`src/rtl/switch_allocator_pkg.sv`:
```
// switch_allocator_pkg: shared router types (port_t, position_t), port counts and round-robin index wrap helper
package switch_allocator_pkg;
  typedef enum logic [2:0] {
    NORTH = 3'd0,
    SOUTH = 3'd1,
    EAST  = 3'd2,
    WEST  = 3'd3,
    UP    = 3'd4,
    DOWN  = 3'd5,
    LOCAL = 3'd6
  } port_t;
  typedef struct packed {
    logic [3:0] x;
    logic [3:0] y;
    logic [3:0] z;
  } position_t;
  localparam int NUM_IN_PORTS  = 6;
  localparam int NUM_OUT_PORTS = 7;
  function automatic logic [2:0] wrap_add(input logic [2:0] base, input int off);
    int s;
    s = int'(base) + off;
    return 3'(s >= NUM_IN_PORTS ? s - NUM_IN_PORTS : s);
  endfunction
endpackage

```
`src/rtl/switch_allocator_rr_lock_arbiter.sv`:
```
// rr_lock_arbiter: per-output round-robin pick + owner lock FSM; in clk/reset/cand/release_lock, out locked/owner
module rr_lock_arbiter
  import switch_allocator_pkg::*;
(
  input  logic                    clk,
  input  logic                    reset,
  input  logic [NUM_IN_PORTS-1:0] cand,
  input  logic                    release_lock,
  output logic                    locked,
  output logic [2:0]              owner
);
  localparam logic [0:0] IDLE   = 1'b0;
  localparam logic [0:0] LOCKED = 1'b1;
  logic [0:0] state;
  logic [2:0] rr_ptr, pick;
  logic       pick_valid;
  always_comb begin
    pick       = '0;
    pick_valid = 1'b0;
    for (int k = NUM_IN_PORTS - 1; k >= 0; k--) begin
      if (cand[wrap_add(rr_ptr, k)]) begin
        pick       = wrap_add(rr_ptr, k);
        pick_valid = 1'b1;
      end
    end
  end
  assign locked = state == LOCKED;
  always_ff @(posedge clk) begin
    if (reset) begin
      state  <= IDLE;
      rr_ptr <= '0;
      owner  <= '0;
    end else if (state == IDLE) begin
      if (pick_valid) begin
        state <= LOCKED;
        owner <= pick;
      end
    end else if (release_lock) begin
      state  <= IDLE;
      rr_ptr <= wrap_add(owner, 1);
    end
  end
endmodule

```
`src/rtl/switch_allocator.sv`:
```
// switch_allocator: wormhole switch allocator; in req/tail/dir_in per input, ready per output, up/down_faulty; out grant per input, valid/sel per output, drop
module switch_allocator
  import switch_allocator_pkg::*;
#(
  parameter bit FAULT_DROP = 1'b0
) (
  input  logic  clk,
  input  logic  reset,
  input  logic  north_req,
  input  logic  south_req,
  input  logic  east_req,
  input  logic  west_req,
  input  logic  up_req,
  input  logic  down_req,
  input  logic  north_tail,
  input  logic  south_tail,
  input  logic  east_tail,
  input  logic  west_tail,
  input  logic  up_tail,
  input  logic  down_tail,
  input  port_t north_dir_in,
  input  port_t south_dir_in,
  input  port_t east_dir_in,
  input  port_t west_dir_in,
  input  port_t up_dir_in,
  input  port_t down_dir_in,
  input  logic  north_ready,
  input  logic  south_ready,
  input  logic  east_ready,
  input  logic  west_ready,
  input  logic  up_ready,
  input  logic  down_ready,
  input  logic  local_ready,
  input  logic  up_faulty,
  input  logic  down_faulty,
  output logic  north_grant,
  output logic  south_grant,
  output logic  east_grant,
  output logic  west_grant,
  output logic  up_grant,
  output logic  down_grant,
  output logic  north_valid,
  output logic  south_valid,
  output logic  east_valid,
  output logic  west_valid,
  output logic  up_valid,
  output logic  down_valid,
  output logic  local_valid,
  output port_t north_sel,
  output port_t south_sel,
  output port_t east_sel,
  output port_t west_sel,
  output port_t up_sel,
  output port_t down_sel,
  output port_t local_sel,
  output logic  drop
);
  logic [NUM_IN_PORTS-1:0]  req, tail, busy, grant;
  logic [NUM_OUT_PORTS-1:0] ready, faulty, locked, own_req, own_tail, out_grant, rel, valid;
  logic [NUM_IN_PORTS-1:0]  cand [NUM_OUT_PORTS];
  logic [2:0]               owner [NUM_OUT_PORTS];
  port_t                    dir [NUM_IN_PORTS];
  port_t                    sel [NUM_OUT_PORTS];
  assign req    = {down_req, up_req, west_req, east_req, south_req, north_req};
  assign tail   = {down_tail, up_tail, west_tail, east_tail, south_tail, north_tail};
  assign ready  = {local_ready, down_ready, up_ready, west_ready, east_ready, south_ready, north_ready};
  assign faulty = {1'b0, down_faulty, up_faulty, 4'b0000};
  assign dir[0] = north_dir_in;
  assign dir[1] = south_dir_in;
  assign dir[2] = east_dir_in;
  assign dir[3] = west_dir_in;
  assign dir[4] = up_dir_in;
  assign dir[5] = down_dir_in;
  always_comb begin
    busy = '0;
    for (int o = 0; o < NUM_OUT_PORTS; o++)
      for (int i = 0; i < NUM_IN_PORTS; i++)
        if (locked[o] && owner[o] == 3'(i)) busy[i] = 1'b1;
  end
  // An input still holding any output (including one it releases this cycle) may not bid elsewhere.
  always_comb begin
    for (int o = 0; o < NUM_OUT_PORTS; o++)
      for (int i = 0; i < NUM_IN_PORTS; i++)
        cand[o][i] = req[i] && dir[i] == port_t'(o) && !busy[i] && !faulty[o];
  end
  // A faulty locked output either stalls or, in drop mode, drains flits regardless of credit.
  always_comb begin
    for (int o = 0; o < NUM_OUT_PORTS; o++) begin
      own_req[o]   = req[owner[o]];
      own_tail[o]  = tail[owner[o]];
      out_grant[o] = !reset && locked[o] && own_req[o] && (faulty[o] ? FAULT_DROP : ready[o]);
    end
  end
  assign rel   = out_grant & own_tail;
  assign valid = out_grant & ~faulty;
  assign drop  = |(out_grant & faulty);
  always_comb begin
    grant = '0;
    for (int o = 0; o < NUM_OUT_PORTS; o++)
      for (int i = 0; i < NUM_IN_PORTS; i++)
        if (out_grant[o] && owner[o] == 3'(i)) grant[i] = 1'b1;
  end
  for (genvar o = 0; o < NUM_OUT_PORTS; o++) begin : g_out
    rr_lock_arbiter u_arb (
      .clk          (clk),
      .reset        (reset),
      .cand         (cand[o]),
      .release_lock (rel[o]),
      .locked       (locked[o]),
      .owner        (owner[o])
    );
    assign sel[o] = locked[o] ? port_t'(owner[o]) : NORTH;
  end
  assign {down_grant, up_grant, west_grant, east_grant, south_grant, north_grant} = grant;
  assign {local_valid, down_valid, up_valid, west_valid, east_valid, south_valid, north_valid} = valid;
  assign north_sel = sel[0];
  assign south_sel = sel[1];
  assign east_sel  = sel[2];
  assign west_sel  = sel[3];
  assign up_sel    = sel[4];
  assign down_sel  = sel[5];
  assign local_sel = sel[6];
endmodule
```
`config.mk`:
```
export PLATFORM = asap7
export DESIGN_NAME = switch_allocator
export DESIGN_NICKNAME = d
export VERILOG_FILES = /design/src/rtl/switch_allocator_pkg.sv /design/src/rtl/switch_allocator_rr_lock_arbiter.sv /design/src/rtl/switch_allocator.sv
export SDC_FILE = /design/constraint.sdc
export NUM_CORES = 1
export LEC_CHECK = 0
export BUFFER_PORTS_ARGS = -buffer_cell BUFx4_ASAP7_75t_R
export CAP_MARGIN = 10
export CORE_MARGIN = 1
export CORE_UTILIZATION = 50
export CORNER = TC
export CTS_BUF_LIST = BUFx8_ASAP7_75t_R
export DETAILED_ROUTE_END_ITERATION = 8
export PLACE_DENSITY_LB_ADDON = 0.3
export SETUP_SLACK_MARGIN = 5.0
export SYNTH_ARGS = -nofsm -noshare
export SYNTH_HDL_FRONTEND = slang
export SYNTH_SLANG_ARGS = --single-unit
export TNS_END_PERCENT = 5
```
`constraint.sdc`:
```
# times in ps, capacitances in fF
create_clock -name clk -period 500 [get_ports clk]
set_clock_uncertainty 15 [all_clocks]
set_input_delay 75 -clock clk [delete_from_list [all_inputs] [get_ports clk]]
set_output_delay 75 -clock clk [all_outputs]
set_load 2 [all_outputs]
```
# ---- Yosys cells after proc, flatten, opt, wreduce, memory -nomap -nowiden
# Index checks and enable logic that the tools add are counted.
dict set report word_totals {
  rom_bits 0
  regBits 49
  ramBits 0
  latchBits 0
  memories 0
  input_bits 41
  wordCells 889
}
dict set report classes {
  reduce_logical 238
  muxes 359
  shift 0
  div_mod_pow 0
  eq_ne 71
  n_addsub 91
  multipliers 0
  n_bitwise 11
  order_cmp 98
}
# cell n
set ops {}
lappend ops {{$mux 3} 98}
lappend ops {{$mux 1} 205}
lappend ops {{$logic_and 1x1->1} 201}
lappend ops {{$lt 3x4->1 const B} 49}
lappend ops {{$bmux 1 s3} 56}
lappend ops {{$ge 4x3->1 const B} 42}
lappend ops {{$sub 3x2->3 const B} 36}
lappend ops {{$eq 3x3->1 const B} 32}
lappend ops {{$eq 3x2->1 const B} 26}
lappend ops {{$add 3x1->4 const B} 14}
lappend ops {{$add 3x2->4 const B} 14}
lappend ops {{$add 3x3->4 const B} 14}
lappend ops {{$eq 3x1->1 const B} 13}
lappend ops {{$logic_not 3->1} 13}
lappend ops {{$sub 3x3->3 const B} 13}
lappend ops {{$reduce_and 2->1} 14}
lappend ops {{$ge 3x3->1 const B} 7}
lappend ops {{$and 7x7->7} 2}
lappend ops {{$logic_not 1->1} 9}
lappend ops {{$and 7x6->7} 1}
lappend ops {{$not 1->1} 7}
lappend ops {{$not 6->7} 1}
lappend ops {{$reduce_or 7->1} 1}

# ---- Logic depth before layout (Yosys ltp)
# Gate-level depths: netlist of run 1.
dict set report depth {
  word_depth 22
  ltp_mapped 13
  depth_no_buf 11
}

# ---- Hierarchy
# From an unflattened synthesis of run 1, not the netlist that was laid out.
dict set report unflattened {
  cells_unflattened 1366
  area_unflattened_um2 145.013
}
# mod cells_per_inst area_per_inst_um2 n_inst
set modules_own_cells {}
lappend modules_own_cells {{rr_lock_arbiter at g_out[0].u_arb ...} 133 15.134 6}
lappend modules_own_cells {switch_allocator 431 39.045 1}
lappend modules_own_cells {{rr_lock_arbiter at g_out[6].u_arb} 137 15.163 1}

# ---- Least setup slack after synthesis of run 1
# No wires, ideal clock.
dict set report synth_path {
  path_kind {register to register}
  from {register g_out[2].u_arb.owner[0]}
  to {register g_out[6].u_arb.owner[0]}
  synth_period_minus_slack_ps 477.2
  arrival_time_ps 442.3
  path_stages_with_launch 12
  slack_ps 22.8
  cell_sequence {DFFHQNx1 BUFx2 AND2x2 AO222x2 OR4x1 OR5x1 AO21x1 OA31x2 AO32x1 AOI211x1 OA21x2 OA31x2}
}
dict set report synth_via {
  elab_chain_cells 18
  elab_cells_between_ends 79
  classes_between {eq/ne: 5; mux: 54; reduce/logical: 20}
}
# element line_no
set synth_rtl {}
lappend synth_rtl {{start: declaration} switch_allocator_rr_lock_arbiter.sv:10} ;# output logic [2:0] owner
lappend synth_rtl {{start signal: assignment} switch_allocator_rr_lock_arbiter.sv:36} ;# owner <= pick;
lappend synth_rtl {{$eq 3x1->1 (tied with other cells)} switch_allocator.sv:78} ;# if (locked[o] && owner[o] == 3'(i)) busy[i] = 1'b1;
lappend synth_rtl {{$logic_and 1x1->1} switch_allocator.sv:78}
lappend synth_rtl {{$mux 1 (5 in series)} switch_allocator.sv:78}
lappend synth_rtl {{$logic_not 1->1} switch_allocator.sv:84} ;# cand[o][i] = req[i] && dir[i] == port_t'(o) && !busy[i] && !faulty[o];
lappend synth_rtl {{$logic_and 1x1->1} switch_allocator.sv:84}
lappend synth_rtl {{$bmux 1 s3} switch_allocator_rr_lock_arbiter.sv:21} ;# if (cand[wrap_add(rr_ptr, k)]) begin
lappend synth_rtl {{$mux 1 (implied by the code)} switch_allocator_rr_lock_arbiter.sv:21}
lappend synth_rtl {{$mux 1 (6 in series)} switch_allocator_rr_lock_arbiter.sv:21}
lappend synth_rtl {{$reduce_and 2->1 (no line)} --}
lappend synth_rtl {{end signal: assignment} switch_allocator_rr_lock_arbiter.sv:36}
lappend synth_rtl {{end: declaration} switch_allocator_rr_lock_arbiter.sv:10}
# Several ways; a longest one is shown, not always the timed one. The select of a mux whose other input is x is not followed.
# A chain may end at the register's enable or synchronous reset.

# ---- Worst setup path in the final report of run 1
dict set report layout_path {
  from {register g_out[3].u_arb.owner[1]}
  to {output port up_grant}
}
dict set report layout_via {
  elab_chain_cells 9
  elab_cells_between_ends 10
  classes_between {eq/ne: 1; mux: 6; reduce/logical: 3}
}
# element line_no
set layout_rtl {}
lappend layout_rtl {{start: declaration} switch_allocator_rr_lock_arbiter.sv:10}
lappend layout_rtl {{start signal: assignment} switch_allocator_rr_lock_arbiter.sv:36}
lappend layout_rtl {{$bmux 1 s3} switch_allocator.sv:89} ;# own_req[o] = req[owner[o]];
lappend layout_rtl {{$mux 1 (implied by the code)} switch_allocator.sv:89}
lappend layout_rtl {{$logic_and 1x1->1 (2 in series)} switch_allocator.sv:91} ;# out_grant[o] = !reset && locked[o] && own_req[o] && (faulty[o] ? FAULT_DROP : ready[o]);
lappend layout_rtl {{$logic_and 1x1->1 *} switch_allocator.sv:101} ;# if (out_grant[o] && owner[o] == 3'(i)) grant[i] = 1'b1;
lappend layout_rtl {{$mux 1 * (4 in series)} switch_allocator.sv:101}
lappend layout_rtl {{end: declaration} switch_allocator.sv:40} ;# output logic up_grant,
# Mark *: on every way between the ends. The rest lies on a longest branch, timed or not. The select of a mux whose other input is x is not followed.

==> results.cfg, run 1 <==
[routing]
first_pass_iters = 4
drt_first_iter_violations = 522
drc = 0
ant_nets = 0
vias = 15657
wire_per_inst_um = 3.02
totalWireLength_um = 5040
vias_per_cell = 9.38

[yosys]
ys_top_cells_by_area = DFFHQNx1 9.4%, OA211x2 7.0%, NAND2x1 6.7%
synth-seq-cells = 49
ys_warn_count = 1
ys_types = 44
postSynthAreaPerCell_sq_um = 0.107
synth_async_sr_flop_share_pct = 0
synth_ff_type = DFFHQNx1
syn_area_sq_um = 153
synth-seq-area-share_pct = 9.36
synth_top_area_share_pct = 9.36
synth.largest_area_cell = DFFHQNx1
synth_nets = 1470
netlist_instances = 1429

[global_route]
grt.busiest_layer = M2
grt_pass1_wl_um = 7400
grt_max_degree = 31
grt_use_total_pct = 15.4
use_m3_pct = 31.0
m4_usage_pct = 5.22
grt_overflow = 0
m2_usage_pct = 35.0
grt_pass1_vias = 13357

[layout]
fin_nets = 1581
diodes = 0
fin_util_pct = 56.6
drive_above_1_share_pct = 38.1
layout.cells.non_filler = 1669
fillers = 1704
synthToLayoutAreaGrowth_pct = 11.8

[sta]
worstMarginPinSlew_ps = 214
fmax_ghz = 1.91
fin_crit_sh_pct = 105
hold_viol = 0
min_period_ps = 523
rsz0062_at_grt = yes
tns_ps = -103
slew_viol_final = 0
finalSetupViolCount = 7
slew-limit-headroom_pct = 33.0
worst_slack_ps = -23.4

[place]
port_buffers = 74
dp_cells = 1650
gp_congestion = 0.697
dp_slack_ps = 5.32
dp_hpwl_um = 4020

[worst_setup_path]
worstSetupPathType = reg2out
start_kind = flip-flop
cp.required_ps = 410
arrival_ps = 433
path_max_fanout = 12
end_kind = primary output

[cts]
ctsHoldBuffers = 0
h-tree-depth = 2
clk_latency_ps = 53
clk_pin_slew_ps = 23
cts.sinks = 49
clockBufferDepth = 2
cts_buffers = 5
ctsRootBufferMaster = BUFx8
cts_tree = built

[floorplan]
core_sq_um = 301
fp-row-count = 64
start_util_pct = 50.6
die_area_sq_um = 379
die_h_um = 19.5
io_pins = 76
die_w_um = 19.5

[power_and_ir_drop]
p_leak_nw = 184
vdd_drop_max_mv = 2.02
cellPowerDensity_nw_per_um2 = 5210

[job]
max-cap-violations = 0

[outcome]
violations = negative setup slack
outcome = finished, violations left

[min_path]
hold_path.class = in2reg
[state kept, by name, summed over array words and instances (netlist names)]
name                cells
g_out.u_arb.owner      21
g_out.u_arb.rr_ptr     21
g_out.u_arb.locked      7
[layer usage]
layer	wire [um]	vias to the layer above
M1	-	5670
M2	1610	8202
M3	2380	1577
M4	863	192
M5	161	14
M6	21	2
M7	3	-
[where the power goes]
part | switching (W) | total, W | internal, W
clock network | 0.0000497 | 0.0000880 | 0.0000382
registers | 0.0000206 | 0.000169 | 0.000148
logic | 0.000347 | 0.000632 | 0.000285
total | 0.000418 | 0.000889 | 0.000471
[placed cells by master (no fill, tap or decap), types with 14 or more instances in the layout]
master and instances:
AO221x1 31, NOR2x1 86, OA211x2 92, DFFHQNx1 47
AOI211x1 30, OR2x2 42, INVx1 118, OA33x2 17
AOI221x1 14, OR3x1 86, OA21x2 65, AOI21x1 24
AND2x2 82, OAI21x1 24, NAND2x1 117, AND3x1 78
OR4x1 53, BUFx4 70, AO32x1 21, BUFx3 117
AO21x1 78, AND4x1 75, BUFx6f 14, OR5x1 18
[stage by stage]
step	area, sq um	hold WS, ps	power, W
2_1_floorplan	153	72.8	0.000642
3_3_place_gp	167	67.2	0.000772
3_5_place_dp	167	67.6	0.000776
4_1_cts	170	39.6	0.000871
5_1_grt	171	40.1	0.000907
6_report	171	40.3	0.000889
[synth_stat cells (2+ instances only)]
master / count
AO33x2: 3
OR4x1: 53
AO22x1: 7
AND3x1: 78
AND4x1: 78
AO221x1: 32
NAND3x1: 10
NOR2x1: 86
AO211x2: 5
DFFHQNx1: 49
AO21x1: 78
AO222x2: 3
INVx1: 122
BUFx3: 13
OAI21x1: 24
OA21x2: 65
AOI22x1: 11
AND2x2: 82
OA222x2: 2
AOI211x1: 30
AO32x1: 21
NOR3x1: 9
BUFx2: 87
XOR2x2: 9
OR2x2: 42
AND5x1: 13
NAND2x1: 117
OA211x2: 92
OAI22x1: 6
OA31x2: 11
OR3x1: 86
AO31x2: 11
AOI21x1: 24
XNOR2x2: 5
INVx2: 3
AOI221x1: 14
OA22x2: 8
OR5x1: 18
OA33x2: 17
[cell families (layout without fill, tap and decap cells)]
family / count (synthesis) / after routing / synth area share [%]
other cells: 1 / 1 / 0.0287
xor+xnor: 14 / 14 / 1.47
flops: 49 / 49 / 9.36
buf+inv: 228 / 340 / 8.75
compound gates: 464 / 464 / 39.0
simple gates: 673 / 673 / 41.4
[path summary, 6_finish.rpt]
check / from / endpoint / slack [ps] / cells past startpoint
min: reset / g_out[4].u_arb.rr_ptr[2]$_SDFFE_PP0P_ / 40 / 2
max: g_out[3].u_arb.owner[1]$_SDFFE_PP0P_ / up_grant / -23 / 10
max reg2reg: g_out[5].u_arb.owner[0]$_SDFFE_PP0P_ / g_out[3].u_arb.owner[1]$_SDFFE_PP0P_ / -9 / 12
min reg2reg: g_out[2].u_arb.rr_ptr[1]$_SDFFE_PP0P_ / g_out[2].u_arb.rr_ptr[1]$_SDFFE_PP0P_ / 67 / 2
[what timing repair did]
action / CTS / global route
pin swaps: 16 / 7
setup endpoints to repair: 7 / 19
setup buffers: 8 / 3
gates resized for setup: 14 / 8
[worst max-delay path, stage by stage, from the launching register on]
cell and delay, ps:
DFFHQNx1 61, BUFx3 28, BUFx6f 24, NAND2x1 10
OA211x2 36, OA21x2 24, OR5x1 68, OA33x2 49
OA211x2 38, NAND2x1 13, BUFx4 27
[layout make-up]
cell class	count	area [sq um]	area share, %
tap	128	3.73	2.19
inverter	126	5.67	3.32
multi-input combinational	1151	125	73.5
clock buffer	5	0.875	0.513
clock inverter	3	0.525	0.308
timing repair buffer	206	20.0	11.7
sequential	49	14.3	8.39
tie	1	0.0437	0.0256
Power figures use the tool's default switching activity.
==> run 2, diff against run 1 <==
--- a/config.mk
+++ b/config.mk
@@ -13,6 +13,7 @@
 export CTS_BUF_LIST = BUFx8_ASAP7_75t_R
 export DETAILED_ROUTE_END_ITERATION = 8
 export PLACE_DENSITY_LB_ADDON = 0.3
+export RECOVER_POWER = 50
 export SETUP_SLACK_MARGIN = 5.0
 export SYNTH_ARGS = -nofsm -noshare
 export SYNTH_HDL_FRONTEND = slang
==> run 2 against run 1 <==
The run still ends with negative setup slack unresolved. Die area did not move. Count of clock-buffer cells in the layout did not move. Highest routed layer unchanged. Flip-flop and latch count did not move. Maximum frequency barely moved. Final cell count did not move. Non-clock buffer count did not move. Register-to-register slack got worse by 2 ps. First-iteration DRC count rose by 21%. Critical path type unchanged. Via count rose by 0.98%. Worst setup slack improved by 0.14 ps. Hold slack barely moved.
==> results.cfg, run 2 (synthesis results as in run 1) <==
[floorplan]
fp-row-count = 64
io_pins = 76
die_w_um = 19.5
start_util_pct = 50.6
core_sq_um = 301
die_area_sq_um = 379
die_h_um = 19.5

[min_path]
hold_start = reset
hold_path.class = in2reg
hold_path_depth = 2

[layout]
drive_above_1_share_pct = 38.0
fin_nets = 1581
synthToLayoutAreaGrowth_pct = 11.7
fin_util_pct = 56.5
final_cell_mix = 119 x INVx1, 117 x NAND2x1, 105 x BUFx3, 92 x OA211x2
diodes = 0
final_common_cell = INVx1

[global_route]
grt.busiest_layer = M2
use_m3_pct = 31.0
grt_use_total_pct = 15.4
grt_overflow = 0
grt_pass1_wl_um = 7400
grt_max_degree = 31
m2_usage_pct = 35.0
grt_pass1_vias = 13357
m4_usage_pct = 5.22

[sta]
hold_viol = 0
rsz0062_at_grt = yes
worstMarginPinSlew_ps = 215
finalSetupViolCount = 12
fin_crit_sh_pct = 105
worst_slack_ps = -23.3
slew-limit-headroom_pct = 32.9
slew_viol_final = 0
min_period_ps = 523
fmax_ghz = 1.91

[worst_setup_path]
crit_path_start = g_out[3].u_arb.owner[1]$_SDFFE_PP0P_
start_kind = flip-flop
worstSetupPathType = reg2out
worstPathCellList = BUFx3 -> BUFx6f -> NAND2x1 -> OA211x2 -> OA21x2 -> OR5x1 -> OA33x2 -> OA211x2 -> NAND2x1 -> BUFx4
slowest_stage = OR5x1
path_max_fanout = 12
arrival_ps = 433
timing.rr.start = g_out[5].u_arb.owner[0]$_SDFFE_PP0P_
critical_path.max_stage_delay_ps = 68
cp.required_ps = 410
ff2ff_path_depth = 12
end_kind = primary output

[routing]
first_pass_iters = 4
vias = 15811
wl_m2_um = 1590
vias_per_cell = 9.47
wire_per_inst_um = 3.02
drc = 0
m3_length_um = 2400
ant_nets = 0
totalWireLength_um = 5050
wl_m4_um = 866
drt_first_iter_violations = 632

[cts]
clockBufferDepth = 2
ctsRootBufferMaster = BUFx8
cts_buffers = 5
clk_pin_slew_ps = 22
cts_tree = built
clk_latency_ps = 53
cts.sinks = 49
h-tree-depth = 2

[outcome]
outcome = finished, violations left
violations = negative setup slack

[place]
port_buffers = 74
dp_hpwl_um = 4020
gp_congestion = 0.697

[job]
max-cap-violations = 0

[power_and_ir_drop]
p_leak_nw = 184
design_power_total_w = 0.000885
cellPowerDensity_nw_per_um2 = 5200
vdd_drop_max_mv = 2.01
[run 2: changes by cell type in the layout (fill, tap and decap cells not counted)]
cell    previous run  this run
BUFx6f            14        13
BUFx2              0        13
INVx1            118       119
INVx2              7         6
BUFx3            117       105
[run 2: stage by stage]
stage	worst slack, ps	cells	instance area (sq um)	hold WS [ps]	setup TNS [ps]
after floorplan	22.8	1429	153	72.8	0
after global routing	-34.9	1669	170	40.1	-241
after CTS	-22.4	1666	170	39.6	-74.8
after detailed placement	5.32	1650	167	67.6	0
final	-23.3	1669	170	40.3	-112
after global placement	7.87	1650	167	67.2	0
[run 2: layout make-up]
type                    instances  area, sq um
well taps                     128         3.73
clock buffers                   5        0.875
tie cells                       1       0.0437
inverters                     126         5.66
repair buffers                206         19.8
flip-flops and latches         49         14.3
clock inverters                 3        0.525
fillers                      1710          131
multi-input cells            1151          125
[run 2: report_power, final]
group	internal, W	leakage [nW]	switching [W]
Clock	0.0000382	1.57	0.0000496
Sequential	0.000148	11.0	0.0000201
Combinational	0.000282	171	0.000348
[run 2: critical path: cells and delay by family, from the launching register on]
kind,cells,cell delay [ps]
DFF,1,60
AOI/OAI and AO/OA,4,147
buffers and inverters,3,78
and+or+nand+nor,3,91
[run 2: repair_timing]
item	CTS	global route
setup buffers	8	3
pin swaps	16	7
setup endpoints to repair	7	19
gates resized for setup	14	8
hold buffers	0	0
[run 2: final timing paths]
| path | slack (ps) | end |
|---|---|---|
| max | -23 | up_grant |
| min | 40 | g_out[4].u_arb.rr_ptr[2]$_SDFFE_PP0P_ |
| max reg2reg | -11 | g_out[3].u_arb.owner[1]$_SDFFE_PP0P_ |
| min reg2reg | 67 | g_out[2].u_arb.rr_ptr[1]$_SDFFE_PP0P_ |
[run 2: metal layers]
| metal | part of all wire, % | up-vias |
|---|---|---|
| M6 | 0.52 | 2 |
| M2 | 32 | 8295 |
| M7 | 0.059 | - |
| M4 | 17 | 177 |
| M1 | - | 5670 |
| M5 | 3.1 | 16 |
| M3 | 48 | 1651 |
==> run 3, diff against run 2 <==
--- a/config.mk
+++ b/config.mk
@@ -17,5 +17,7 @@
 export SETUP_SLACK_MARGIN = 5.0
 export SYNTH_ARGS = -nofsm -noshare
 export SYNTH_HDL_FRONTEND = slang
+export SYNTH_HIERARCHICAL = 1
+export SYNTH_MINIMUM_KEEP_SIZE = 0
 export SYNTH_SLANG_ARGS = --single-unit
 export TNS_END_PERCENT = 5
==> run 3 against run 2 <==
The run now ends clean. First-iteration DRC count shrank 10%. Clock power shrank 4.6%. Register-to-register slack gained 12 ps. Routed wire length shrank 16%. Sequential power shrank 22%. Maximum frequency grew 4.9%. Via count shrank 6.7%.
==> results.cfg, run 3 <==
[worst_setup_path]
slowest_stage = DFFHQNx1
crit_family = simple AND/OR/NAND/NOR gates
path_max_fanout = 6
critical_path.max_stage_delay_ps = 59
start_kind = flip-flop
arrival_ps = 520
end_kind = flip-flop
cp.required_ps = 521
worstPathCellList = INVx2 -> BUFx6f -> OR4x1 -> AND4x1 -> AND4x1 -> AND5x2 -> NAND2x1 -> OA21x2 -> OR2x2 -> OA211x2 -> OA211x2 -> OR4x1 -> AO21x1 -> AOI221x1
crit_buf_inv = 2
worstSetupPathType = reg2reg

[floorplan]
core_sq_um = 284
die_h_um = 19.0
die_w_um = 19.0
die_area_sq_um = 362
start_util_pct = 51.1
fp-row-count = 62
io_pins = 76

[global_route]
grt.busiest_layer = M2
grt_use_total_pct = 13.6
use_m3_pct = 27.8
grt_max_degree = 32
grt_pass1_vias = 12706
grt_overflow = 0
grt_pass1_wl_um = 6440
m4_usage_pct = 3.30
m2_usage_pct = 32.3

[layout]
final_common_cell = BUFx3
synthToLayoutAreaGrowth_pct = 17.9
drive_above_1_share_pct = 45.6
diodes = 0
fillers = 1596
final_area_sq_um = 171
final_cell_mix = 190 x BUFx3, 115 x AND2x2, 107 x AO21x1, 97 x AND3x1, 95 x INVx1
fin_nets = 1607

[place]
gp_congestion = 0.641
port_buffers = 74
dp_hpwl_um = 3390
placed_area_sq_um = 167

[yosys]
synth_ff_type = DFFHQNx1
synth_nets = 1407
synthXorXnorAreaFrac_pct = 2.38
synth_common_cells = 125 x INVx1, 117 x AND2x2, 116 x AO21x1
ys_types = 46
synth.largest_area_cell = DFFHQNx1
ys_top_cells_by_area = DFFHQNx1 9.9%, AND2x2 7.1%, AO21x1 7.0%
synth-seq-area-share_pct = 9.85
synth-seq-cells = 49
ys_warn_count = 39
synth_compound_area_share_pct = 34.9
synth_async_sr_flop_share_pct = 0
netlist_instances = 1366
postSynthAreaPerCell_sq_um = 0.106
synth-simple-area-share_pct = 41.6
synth_comb_area_leader = simple AND/OR/NAND/NOR gates
synth_top_area_share_pct = 9.85
yosysMostFrequentCell = INVx1
syn_area_sq_um = 145
synth_fa_ha_area_share_pct = 0.543

[power_and_ir_drop]
swShare_pct = 38.5
p_leak_nw = 205
vdd_drop_max_mv = 1.57
pwr-share-seq_pct = 27.9
switchingPower_w = 0.000180
p_int_w = 0.000288
pwr-share-comb_pct = 54.2
cellPowerDensity_nw_per_um2 = 2740
power_frac_clock_pct = 17.9

[routing]
ant_nets = 0
vias_per_cell = 8.72
vias = 14751
drc = 0
first_pass_iters = 4
wire_per_inst_um = 2.50
totalWireLength_um = 4220
drt_first_iter_violations = 566

[cts]
h-tree-depth = 2
cts.sinks = 49
clockBufferDepth = 2
cts_buffers = 5
ctsHoldBuffers = 0
ctsRootBufferMaster = BUFx8
clk_latency_ps = 53
cts_tree = built
clk_pin_slew_ps = 21

[sta]
worstMarginPinSlew_ps = 130
fin_hold_ws_ps = 44.9
min_period_ps = 499
fin_crit_sh_pct = 99.8
hold_viol = 0
tns_ps = 0
slew_viol_final = 0
finalSetupViolCount = 0
slew-limit-headroom_pct = 59.2
fmax_ghz = 2.00
rsz0062_at_grt = yes

[outcome]
outcome = completed

[min_path]
hold_path.class = reg2reg

[job]
max-cap-violations = 0
run 3: layout make-up:
| cell class | instances | area [sq um] | share of cell area (%) |
|---|---|---|---|
| tie cells | 1 | 0.0437 | 0.0256 |
| inverters | 146 | 7.32 | 4.28 |
| well taps | 124 | 3.62 | 2.11 |
| clock buffers | 5 | 0.875 | 0.512 |
| flip-flops and latches | 49 | 14.3 | 8.36 |
| repair buffers | 285 | 26.8 | 15.7 |
| clock inverters | 3 | 0.452 | 0.264 |
| multi-input cells | 1078 | 118 | 68.8 |
run 3: stage by stage:
step / cells / worst slack [ps] / total power (W) / util, %
2_1_floorplan: 1366 / -0.451 / 0.000309 / -
3_3_place_gp: 1672 / -9.63 / 0.000378 / 58.8
3_5_place_dp: 1672 / -13.5 / 0.000380 / 58.8
4_1_cts: 1680 / 0.909 / 0.000460 / 59.6
5_1_grt: 1691 / -6.16 / 0.000481 / 60.2
6_report: 1691 / 1.01 / 0.000469 / 60.2
run 3: metal layers:
metal	wire (um)	vias up
M4	600	97
M2	1450	7855
M1	-	5539
M7	0	-
M3	2060	1254
M6	5	0
M5	107	6
run 3: repair_timing:
action / in CTS / in global routing
resized for setup: 18 / 28
pin swaps: 7 / 26
setup endpoints to repair: 20 / 20
setup buffers: 0 / 11
run 3: power groups by stage:
stage          combinational, W  sequential [W]  clock (W)
2_1_floorplan          0.000171        0.000138          0
3_3_place_gp           0.000243        0.000135          0
3_5_place_dp           0.000245        0.000135          0
4_1_cts                0.000247        0.000131  0.0000829
5_1_grt                0.000262        0.000131  0.0000872
6_report               0.000254        0.000131  0.0000838
run 3: worst paths after layout:
check	slack [ps]	end	from	cells past startpoint
hold / removal	45	g_out[6].u_arb/locked$_SDFF_PP0_	g_out[6].u_arb/locked$_SDFF_PP0_	1
setup / recovery	1	g_out[6].u_arb/owner[1]$_SDFFE_PP0P_	g_out[2].u_arb/owner[0]$_SDFFE_PP0P_	14
hold reg to reg	45	g_out[6].u_arb/locked$_SDFF_PP0_	g_out[6].u_arb/locked$_SDFF_PP0_	1
setup reg to reg	1	g_out[6].u_arb/owner[1]$_SDFFE_PP0P_	g_out[2].u_arb/owner[0]$_SDFFE_PP0P_	14
run 3: cell families after synthesis:
logic type / count (synthesis)
XOR/XNOR: 21
flip-flops: 49
AND/OR/NAND/NOR: 635
buffers and inverters: 238
other: 1
AO/OA/AOI/OAI: 416
adder cells (fa/ha/maj): 6
